$ cat src/rtl/toggle_pkg.sv
// Shared definitions for the single-wire toggle link (transmitter and receiver).
// State encoding is fixed so both ends agree on the WAKE/IDLE/PULSE/GAP numbering.
package toggle_pkg;

  typedef enum logic [1:0] {
    ST_WAKE  = 2'd0,
    ST_IDLE  = 2'd1,
    ST_PULSE = 2'd2,
    ST_GAP   = 2'd3
  } toggle_state_t;

  localparam int GAP_MIN = 1;
  localparam int GAP_MAX = 255;

  // Out-of-range GAP values are clamped so the 8-bit gap timer can never wrap.
  function automatic logic [7:0] gap_reload(input int gap);
    int g;
    g = gap;
    if (g < GAP_MIN) g = GAP_MIN;
    if (g > GAP_MAX) g = GAP_MAX;
    return 8'(g - 1);
  endfunction

endpackage

$ cat src/rtl/toggle_gap_timer.sv
// 8-bit loadable down-counter that times the low cycles between pulses.
// The count stops at zero; the zero flag comes straight from the register.
module toggle_gap_timer (
  input  logic       clk,
  input  logic       rst_n,
  input  logic       load,
  input  logic [7:0] value,
  input  logic       dec,
  output logic       zero
);

  logic [7:0] count_reg;

  always_ff @(posedge clk or negedge rst_n) begin
    if (!rst_n) begin
      count_reg <= 8'd0;
    end else if (load) begin
      count_reg <= value;
    end else if (dec && (count_reg != 8'd0)) begin
      count_reg <= count_reg - 8'd1;
    end
  end

  assign zero = (count_reg == 8'd0);

endmodule

$ cat src/rtl/toggle_pulse_tx.sv
// Transmit side of the toggle link: turns a request for N toggles into N spaced pulses.
// Optional build macro TOGGLE_TX_CNT_EN adds the 16-bit saturating pulse_total counter.
module toggle_pulse_tx
  import toggle_pkg::*;
#(
  parameter int CW  = 4,
  parameter int GAP = 1
) (
  input  logic          clk,
  input  logic          rst_n,
  input  logic          req_valid,
  input  logic [CW-1:0] req_count,
  output logic          req_ready,
  input  logic          abort,
  output logic          din_o,
  output logic          busy,
  output logic          level_o
`ifdef TOGGLE_TX_CNT_EN
  ,
  output logic [15:0]   pulse_total
`endif
);

  localparam logic [7:0] GAP_RELOAD = gap_reload(GAP);

  toggle_state_t state_reg, state_next;
  logic [CW-1:0] remaining_reg, remaining_next;
  logic          level_reg, level_next;
  logic          din_reg, ready_reg, busy_reg;
  logic          gap_load, gap_dec, gap_zero;
  logic          pulse_end;

  toggle_gap_timer u_gap_timer (
    .clk   (clk),
    .rst_n (rst_n),
    .load  (gap_load),
    .value (GAP_RELOAD),
    .dec   (gap_dec),
    .zero  (gap_zero)
  );

  always_comb begin
    state_next     = state_reg;
    remaining_next = remaining_reg;
    gap_load       = 1'b0;
    gap_dec        = 1'b0;
    pulse_end      = 1'b0;
    unique case (state_reg)
      ST_WAKE: begin
        state_next = ST_IDLE;
      end
      ST_IDLE: begin
        // A zero-length request is consumed here without leaving IDLE.
        if (req_valid && (req_count != '0)) begin
          remaining_next = req_count;
          state_next     = ST_PULSE;
        end
      end
      ST_PULSE: begin
        // The pulse is already on the wire, so it counts even when aborted.
        pulse_end = 1'b1;
        if (abort) begin
          remaining_next = '0;
          state_next     = ST_IDLE;
        end else begin
          remaining_next = remaining_reg - CW'(1);
          gap_load       = 1'b1;
          state_next     = ST_GAP;
        end
      end
      ST_GAP: begin
        if (abort) begin
          remaining_next = '0;
          state_next     = ST_IDLE;
        end else if (!gap_zero) begin
          gap_dec = 1'b1;
        end else if (remaining_reg != '0) begin
          state_next = ST_PULSE;
        end else begin
          state_next = ST_IDLE;
        end
      end
      default: begin
        state_next = ST_WAKE;
      end
    endcase
  end

  assign level_next = level_reg ^ pulse_end;

  // Outputs are registered from the next state so every output is a flop.
  always_ff @(posedge clk or negedge rst_n) begin
    if (!rst_n) begin
      state_reg     <= ST_WAKE;
      remaining_reg <= '0;
      level_reg     <= 1'b0;
      din_reg       <= 1'b0;
      ready_reg     <= 1'b0;
      busy_reg      <= 1'b0;
    end else begin
      state_reg     <= state_next;
      remaining_reg <= remaining_next;
      level_reg     <= level_next;
      din_reg       <= (state_next == ST_PULSE);
      ready_reg     <= (state_next == ST_IDLE);
      busy_reg      <= (state_next == ST_PULSE) || (state_next == ST_GAP);
    end
  end

  assign din_o     = din_reg;
  assign req_ready = ready_reg;
  assign busy      = busy_reg;
  assign level_o   = level_reg;

`ifdef TOGGLE_TX_CNT_EN
  logic [15:0] total_reg;

  always_ff @(posedge clk or negedge rst_n) begin
    if (!rst_n) begin
      total_reg <= 16'd0;
    end else if (pulse_end && (total_reg != 16'hFFFF)) begin
      total_reg <= total_reg + 16'd1;
    end
  end

  assign pulse_total = total_reg;
`endif

endmodule
$ cat config.mk
export PLATFORM = ihp-sg13g2
export DESIGN_NAME = toggle_pulse_tx
export DESIGN_NICKNAME = d
export VERILOG_FILES = /design/src/rtl/toggle_pkg.sv /design/src/rtl/toggle_gap_timer.sv /design/src/rtl/toggle_pulse_tx.sv
export SDC_FILE = /design/constraint.sdc
export NUM_CORES = 1
export LEC_CHECK = 0
export ABC_AREA = 1
export BUFFER_PORTS_ARGS = -buffer_cell sg13g2_buf_2
export CORE_AREA = 25 25 88 91
export DETAILED_ROUTE_END_ITERATION = 10
export DIE_AREA = 0 0 113 116
export PLACE_DENSITY = 0.68
export SETUP_SLACK_MARGIN = 0.5
export SLEW_MARGIN = 10
export SYNTH_ARGS = -nofsm -noshare
export SYNTH_HDL_FRONTEND = slang
export SYNTH_HIERARCHICAL = 1
export SYNTH_SLANG_ARGS = --single-unit
$ cat constraint.sdc
create_clock -name clk -period 1.5 [get_ports clk]
set_clock_uncertainty 0.15 [all_clocks]
set_input_delay 0.15 -clock clk [delete_from_list [all_inputs] [get_ports clk]]
set_output_delay 0.15 -clock clk [all_outputs]
set_load 0.01 [all_outputs]
==> results.cfg, run 1 <==
[status]
status = completed

[sta]
hold_ws_ps = 61.47
final.setup.worst_slack_ps = 236.2
final_max_slew_viol_count = 0
min_period_ps = 1264
min_period_over_period = 0.8426
setup_viol = 0
worst_pin_slew_ps = 254.9
max_freq_mhz = 791.2
rsz0062_at_grt = yes
timing.slew.headroom = 0.8983
fin_tns_setup_ps = 0
drv_fanout = 0
final_hold_viol_count = 0

[power_and_ir_drop]
total_leakage_power_nw = 114.0
powerDensity_nw_per_um2 = 861.7
ir_drop_mv = 9.491

[drt]
vias = 1057
ant_nets = 0
via_per_inst = 5.563
wire_per_inst_um = 18.49
drc = 0
drtIter0Drc = 65
routed_wl_mm = 3.513
firstDrtPassIters = 4

[synth]
synth_top_cell_by_area = dfrbpq_1
yosysSeqAreaShare = 0.4487
ys_ff_latch = 17
yosys-top-cells-count = 33 x nand2_1, 17 x dfrbpq_1, 15 x inv_1, 15 x nand3_1, 10 x o21ai_1
yosys_warnings = 4
synth_area_um2 = 1856
ys_dominant_reg_cell = dfrbpq_1
yosys.area.top_type_share = 0.4487
yosysMostFrequentCell = nand2_1
postSynthAreaPerCell_um2 = 13.75
synthCells = 135
synth.distinct_cells = 21
synthTopCellsByArea = dfrbpq_1 45%, nand2_1 13%, nand3_1 7.3%

[critical_path]
cp_data_arrival_time_ps = 1190
cp_data_required_time_ps = 1430
worstSetupEndpointType = flip-flop
worstSetupStartpointType = flip-flop
criticalPathCategory = reg -> reg
reg2reg_depth = 10
cp_max_fo = 7

[grt]
grt_max_degree = 9
grt_pass1_vias = 951
grt.total_usage = 0.03671
grt_pass1_wl_mm = 5.364
grt_overflow = 0
antenna_found_initial = 0

[final_layout]
largest_register_ffs = 8
area_growth_pct = 26.78
fillers = 239
antennaDiodeCount = 0
layout.nets = 197
drive_gt1_frac = 0.2684

[place]
hpwl_mm = 2.438
dp_slack_ps = 107.8
io_buffers = 11
place_congestion = 0.5029

[floorplanning]
rows = 17
core_area_um2 = 4010
dieHeight_um = 116
ioPinCount = 12
start_util = 0.4629
die_area_um2 = 13110
tap_cells = 0
die_w_um = 113

[cts]
clk_pin_slew_worst_paths_ps = 60
clk_path_buf_depth = 2
htree_num_levels = 2
numCtsBuffers = 5
cts_tree = built
cts_root_buf = buf_2
cts.sinks = 17
clock_latency_ps = 190

[worst_hold_path]
hold-path-cell-count = 3
hp-class = in -> reg

[run]
cap_violations = 0
layout make-up:
cell class | instances | area (µm²) | share of cell area
timing repair buffer | 42 | 373.8 | 0.1588
inverter | 18 | 119.8 | 0.05089
clock inverter | 3 | 16.33 | 0.006939
sequential | 17 | 841.9 | 0.3577
clock buffer | 5 | 45.36 | 0.01928
multi-input combinational | 97 | 898.1 | 0.3816
tie | 8 | 58.06 | 0.02467
worst paths after layout:
kind / to / slack (ps) / start
hold / removal: remaining_reg[1] / 60 / req_count[1]
max in group asynchronous: u_gap_timer/count_reg[5] / 530 / rst_n
setup / recovery: u_gap_timer/count_reg[1] / 240 / u_gap_timer/count_reg[3]
min in group asynchronous: u_gap_timer/count_reg[4] / 370 / rst_n
hold reg to reg: level_o / 140 / level_o
setup reg to reg: u_gap_timer/count_reg[1] / 240 / u_gap_timer/count_reg[3]
power by group:
part / switching [mW] / internal, mW
Clock: 0.105 / 0.0723
Sequential: 0.0990 / 0.904
Combinational: 0.457 / 0.390
cell families (layout without fill, tap and decap cells):
kind of cell              Yosys count  in the layout  share of synthesized area
AOI/OAI and AO/OA                  15             15                    0.07523
xor gates and xnor gates            6              6                    0.04692
buffers and inverters              20             68                    0.07136
DFF                                17             17                     0.4487
other                               1              8                   0.003910
and+or+nand+nor                    76             76                     0.3539
cells in the final DEF (no fill, tap or decap), drive strengths merged:
cell type	instances
nor3	2
a22oi	2
buf	46
nand2	42
nor2	12
nand2b	1
nand4	2
a21oi	3
xnor2	5
dfrbpq	17
xor2	1
nor2b	2
o21ai	10
tielo	8
nand3	15
dlygate4sd3	1
inv	21
metal layers:
layer,track usage,routed length (µm)
Metal2,0.09318,1983
Metal3,0.05711,1380
Metal4,0,137
Metal5,0,12
per-stage QoR:
step                area (µm²)    util  instances  total power [mW]
floorplan                 1911       -        142             1.493
global placement          2032  0.5068        156             1.654
detailed placement        2032  0.5068        156             1.669
CTS                       2188  0.5457        174             1.910
global route              2353  0.5869        190             2.160
finish                    2353  0.5869        190             2.028
worst max-delay path: stages, from the launching register on:
cell and delay (ps):
dfrbpq_2 210, inv_1 50, nand3_1 130, nor2_2 90
nand4_1 110, inv_1 80, nor2b_2 50, nand2_2 60
buf_8 80, nand3_1 90, nand2_1 60
what timing repair did:
| item | in CTS | in global routing |
|---|---|---|
| setup buffers | 10 | 15 |
| endpoints found under the setup margin | 14 | 16 |
| resized for setup | 2 | 8 |
| pin swaps | 4 | 6 |
| endpoints found under the hold margin | 0 | 3 |
| hold buffers | 0 | 1 |
Power figures use the tool's default switching activity.
==> run 2, diff against run 1 <==
- clock period: 1.5 -> 1.3 ns (I/O delays scaled with it)
==> run 2 against run 1 <==
Sequential share of layout area fell by 1.0 points. Worst hold slack lost 24 ps. Final area up 3.0%. Critical path depth unchanged. Maximum frequency down 3.0%. The flow now finishes with violations (negative setup slack). Die area unchanged. Routed wire length rose by 6.9%. Setup slack got worse by 240 ps. Total power increased by 18%. Count of clock-buffer cells in the layout unchanged. Cell count increased by 2.6%. Combinational power up 19%. Critical endpoint is now u_gap_timer/count_reg[7].
==> results.cfg, run 2 (same netlist as run 1, synthesis figures left out) <==
[status]
status = finished, violations left
violations = negative setup slack

[sta]
drv_fanout = 0
worst_pin_slew_ps = 249.8
min_period_over_period = 1.002
min_period_ps = 1302
final_hold_viol_count = 0
final.setup.worst_slack_ps = -2.382
rsz0062_at_grt = yes
max_freq_mhz = 767.8
hold_ws_ps = 37.45
setup_viol = 1
final_max_slew_viol_count = 0
timing.slew.headroom = 0.9004

[power_and_ir_drop]
power.share.sequential = 0.489
power_frac_comb = 0.424
p_clk_frac = 0.087
power_mw = 2.386
switching_power_mw = 0.7846
swShare = 0.3288
powerDensity_nw_per_um2 = 984.4
ir_drop_mv = 9.243
total_leakage_power_nw = 113.8
power.internal_mw = 1.601

[critical_path]
reg2reg_depth = 10
criticalPathCategory = reg -> reg
cp_data_required_time_ps = 1210
worstSetupEndpointType = flip-flop
cp_max_fo = 2
worstSetupStartpointType = flip-flop
cp_data_arrival_time_ps = 1210

[drt]
ant_nets = 0
routed_wl_mm = 3.757
drc = 0
vias = 1090
firstDrtPassIters = 4
via_per_inst = 5.590
wire_per_inst_um = 19.27
drtIter0Drc = 136

[cts]
clk_pin_slew_worst_paths_ps = 70
cts.sinks = 17
clk_path_buf_depth = 2
cts_root_buf = buf_2
cts_tree = built
clock_latency_ps = 190
numCtsBuffers = 5
htree_num_levels = 2

[floorplanning]
rows = 17
die_area_um2 = 13110
core_area_um2 = 4010
tap_cells = 0
dieHeight_um = 116
die_w_um = 113
ioPinCount = 12
start_util = 0.4629

[place]
placed_cell_area_um2 = 2126
io_buffers = 11
hpwl_mm = 2.567
place_congestion = 0.4927
place_inst = 167

[final_layout]
largest_register_ffs = 8
multi_input_area_um2 = 925.3
fillers = 219
final_cells = 195
drive_gt1_frac = 0.3333
antennaDiodeCount = 0
layout.cells.most_common = nand2_1
final_area_um2 = 2424
regArea_um2 = 841.9
layout.nets = 202
area_growth_pct = 30.60
final_cell_mix = 26 x nand2_1, 25 x buf_2, 23 x buf_1

[worst_hold_path]
hp-class = in -> reg
hold-path-cell-count = 3

[grt]
antenna_found_initial = 0
grt_pass1_wl_mm = 6.076
grt_overflow = 0
grt_max_degree = 9
grt.total_usage = 0.04086
grt_pass1_vias = 1023

[run]
cap_violations = 0
run 2: cell types whose count changed in the layout (fill, tap and decap cells not counted), moves of 2 or more:
| cell | delta |
|---|---|
| nand2_2 | +6 |
| nand2_1 | -6 |
| buf_2 | +5 |
| nor2_2 | +3 |
| nor2_1 | -3 |
| buf_4 | +2 |
run 2: stage by stage:
stage / setup TNS, ps / setup slack (ps) / util
after floorplan: 0 / 60.87 / -
after global routing: -490.1 / -66.23 / 0.6045
after detailed placement: 0 / 30.84 / 0.5303
final: -2.382 / -2.382 / 0.6045
after CTS: 0 / 55.75 / 0.5828
after global placement: 0 / 95.28 / 0.5303
run 2: layer usage:
metal	global-route usage	wire length [µm]	vias to the layer above
Metal5	0	0	-
Metal4	0.001758	316	0
Metal3	0.05683	1385	53
Metal2	0.1104	2055	486
Metal1	-	-	551
run 2: worst max-delay path, stage by stage, from the launching register on:
cell,delay [ps]
dfrbpq_2,200
nor2_2,60
nand3_1,110
nor2_2,90
nand4_1,140
inv_1,90
nor2b_2,60
buf_1,90
nand2b_1,50
nand3_1,70
o21ai_1,50
run 2: area by class of cell:
| cell class | instances | share of cell area |
|---|---|---|
| Multi-Input combinational cell | 97 | 0.3817 |
| Sequential cell | 17 | 0.3473 |
| Timing Repair Buffer | 47 | 0.1722 |
| Inverter | 18 | 0.04940 |
| Tie cell | 8 | 0.02395 |
| Clock buffer | 5 | 0.01871 |
| Clock inverter | 3 | 0.006737 |
run 2: what timing repair did:
item | CTS | global route
gates resized for setup | 7 | 14
setup endpoints to repair | 17 | 19
hold buffers | 1 | 0
hold endpoints to repair | 1 | 0
pin swaps | 6 | 4
setup buffers | 14 | 5
run 2: final timing paths:
check | from | end | slack [ps]
max | u_gap_timer/count_reg[1] | u_gap_timer/count_reg[7] | -2
max reg2reg | u_gap_timer/count_reg[1] | u_gap_timer/count_reg[7] | -2
max in group asynchronous | rst_n | req_ready | 650
min | req_count[1] | remaining_reg[1] | 40
min in group asynchronous | rst_n | state_reg[0] | 230
min reg2reg | level_o | level_o | 140
run 2: power groups by stage:
stage	Sequential, mW	Clock (mW)	Combinational (mW)
2_1_floorplan	1.17	0	0.564
3_3_place_gp	1.17	0	0.783
3_5_place_dp	1.18	0	0.799
4_1_cts	1.17	0.213	0.900
5_1_grt	1.18	0.234	1.13
6_report	1.17	0.208	1.01
==> run 3, diff against run 2 <==
- CORE_AREA: 25 25 88 91 -> default
- CORE_MARGIN: default -> 25
- CORE_UTILIZATION: default -> 40
- DIE_AREA: 0 0 113 116 -> default
- PLACE_DENSITY: 0.68 -> default
==> run 3 against run 2 <==
The run still ends with negative setup slack unresolved. Largest cell class unchanged. Critical path depth is 1 higher. Critical endpoint is now u_gap_timer/count_reg[2]. First-iteration DRC count is 60% lower. Setup slack worse by 13 ps. Register-to-register slack hardly changed.
==> results.cfg, run 3 (same netlist as run 1, synthesis figures left out) <==
[final_layout]
antennaDiodeCount = 0
drive_gt1_frac = 0.3368
area_growth_pct = 31.38
layout.cells.most_common = nand2_1
layout.nets = 200
final_cell_mix = 25 x nand2_1, 23 x buf_2, 21 x buf_1
largest_register_ffs = 8
final_area_um2 = 2439

[floorplanning]
tap_cells = 0
start_util = 0.4268
rows = 17
core_area_um2 = 4349
die_w_um = 118.1
dieHeight_um = 118.1
ioPinCount = 12
die_area_um2 = 13950

[sta]
final_hold_viol_count = 0
drv_fanout = 0
min_period_over_period = 1.012
rsz0062_at_grt = yes
timing.slew.headroom = 0.9104
fin_tns_setup_ps = -57.72
setup_viol = 7
final_max_slew_viol_count = 0
worst_pin_slew_ps = 224.6
max_freq_mhz = 760.2
final.setup.worst_slack_ps = -15.44
min_period_ps = 1315

[cts]
cts_root_buf = buf_2
clk_path_buf_depth = 2
htree_num_levels = 2
numCtsBuffers = 5
cts.sinks = 17
cts_tree = built
clk_pin_slew_worst_paths_ps = 60
clock_latency_ps = 190

[critical_path]
cp_max_fo = 4
cp_data_arrival_time_ps = 1240
critPathLaunch = u_gap_timer/count_reg[1]
worstSetupStartpointType = flip-flop
r2r_end = u_gap_timer/count_reg[2]
ff2ff_setup_slack_ps = -20
worstSetupEndpointType = flip-flop
criticalPathCategory = reg -> reg
reg2reg_depth = 11
r2r-start = u_gap_timer/count_reg[1]
cp_data_required_time_ps = 1220
endpoint = u_gap_timer/count_reg[2]

[place]
placed_cell_area_um2 = 2123
place_congestion = 0.4956
io_buffers = 11
hpwl_mm = 2.501
dp_slack_ps = -32.82

[drt]
firstDrtPassIters = 4
ant_nets = 0
drc = 0
wire_per_inst_um = 17.78
vias = 985
via_per_inst = 5.104
routed_wl_mm = 3.431
drtIter0Drc = 55

[status]
violations = negative setup slack
status = finished, violations left

[grt]
grtUsagemetal2 = 0.09231
grt_overflow = 0
antenna_found_initial = 0
grt_pass1_wl_mm = 5.500
grt_max_degree = 9
busiest_layer = Metal2
grtUsagemetal4 = 0
grt.total_usage = 0.03559
grt_pass1_vias = 958
use_metal3 = 0.05453

[power_and_ir_drop]
total_leakage_power_nw = 131.3
powerDensity_nw_per_um2 = 973.7
power_mw = 2.375
ir_drop_mv = 7.965

[worst_hold_path]
hp-class = in -> reg

[run]
cap_violations = 0
## run 3: where the power goes
part / total, mW / switching (mW) / internal, mW
Combinational: 1.01 / 0.525 / 0.487
Sequential: 1.16 / 0.114 / 1.04
Clock: 0.205 / 0.122 / 0.0834
## run 3: worst min-delay path by stage
stage                       from          endpoint  cells past startpoint
finish              req_count[1]  remaining_reg[1]                      3
detailed placement       level_o           level_o                      1
floorplan                  rst_n             din_o                      0
global route        req_count[0]  remaining_reg[0]                      3
CTS                 req_count[0]  remaining_reg[0]                      3
global placement         level_o           level_o                      1
## run 3: cell type report
| type | instances | area [µm²] |
|---|---|---|
| Timing Repair Buffer | 45 | 431.8 |
| Multi-Input combinational cell | 97 | 925.3 |
| Sequential cell | 17 | 841.9 |
| Fill cell | 256 | 1911 |
| Inverter | 18 | 119.8 |
| Tie cell | 8 | 58.06 |
| Clock buffer | 5 | 45.36 |
| Clock inverter | 3 | 16.33 |
## run 3: what timing repair did
| action | 4_1_cts | 5_1_grt |
|---|---|---|
| setup buffers | 13 | 5 |
| gates resized for setup | 6 | 13 |
| hold buffers | 1 | 0 |
| hold endpoints to repair | 1 | 0 |
| pin swaps | 5 | 5 |
| endpoints found under the setup margin | 17 | 19 |
| cloned | 0 | 0 |
## run 3: per-layer routing
layer	vias to the layer above	routed length [µm]
Metal4	0	149
Metal2	410	1891
Metal5	-	0
Metal3	27	1391
Metal1	548	-
## run 3: per-stage QoR
stage,hold slack (ps),instances,utilization
CTS,6.060,188,0.5378
global route,2.344,193,0.5607
global placement,121.1,166,0.4881
detailed placement,121.4,166,0.4881
finish,19.39,193,0.5607
floorplan,77.01,142,-
## run 3: critical path, stage by stage (launching register included)
cell,delay (ps)
dfrbpq_2,200
nor2_2,70
nand3_1,120
nor2_2,100
nand4_1,130
inv_1,80
nor2b_2,50
nand2_2,60
nand2_2,60
buf_4,100
nand2_2,30
nand2_1,40
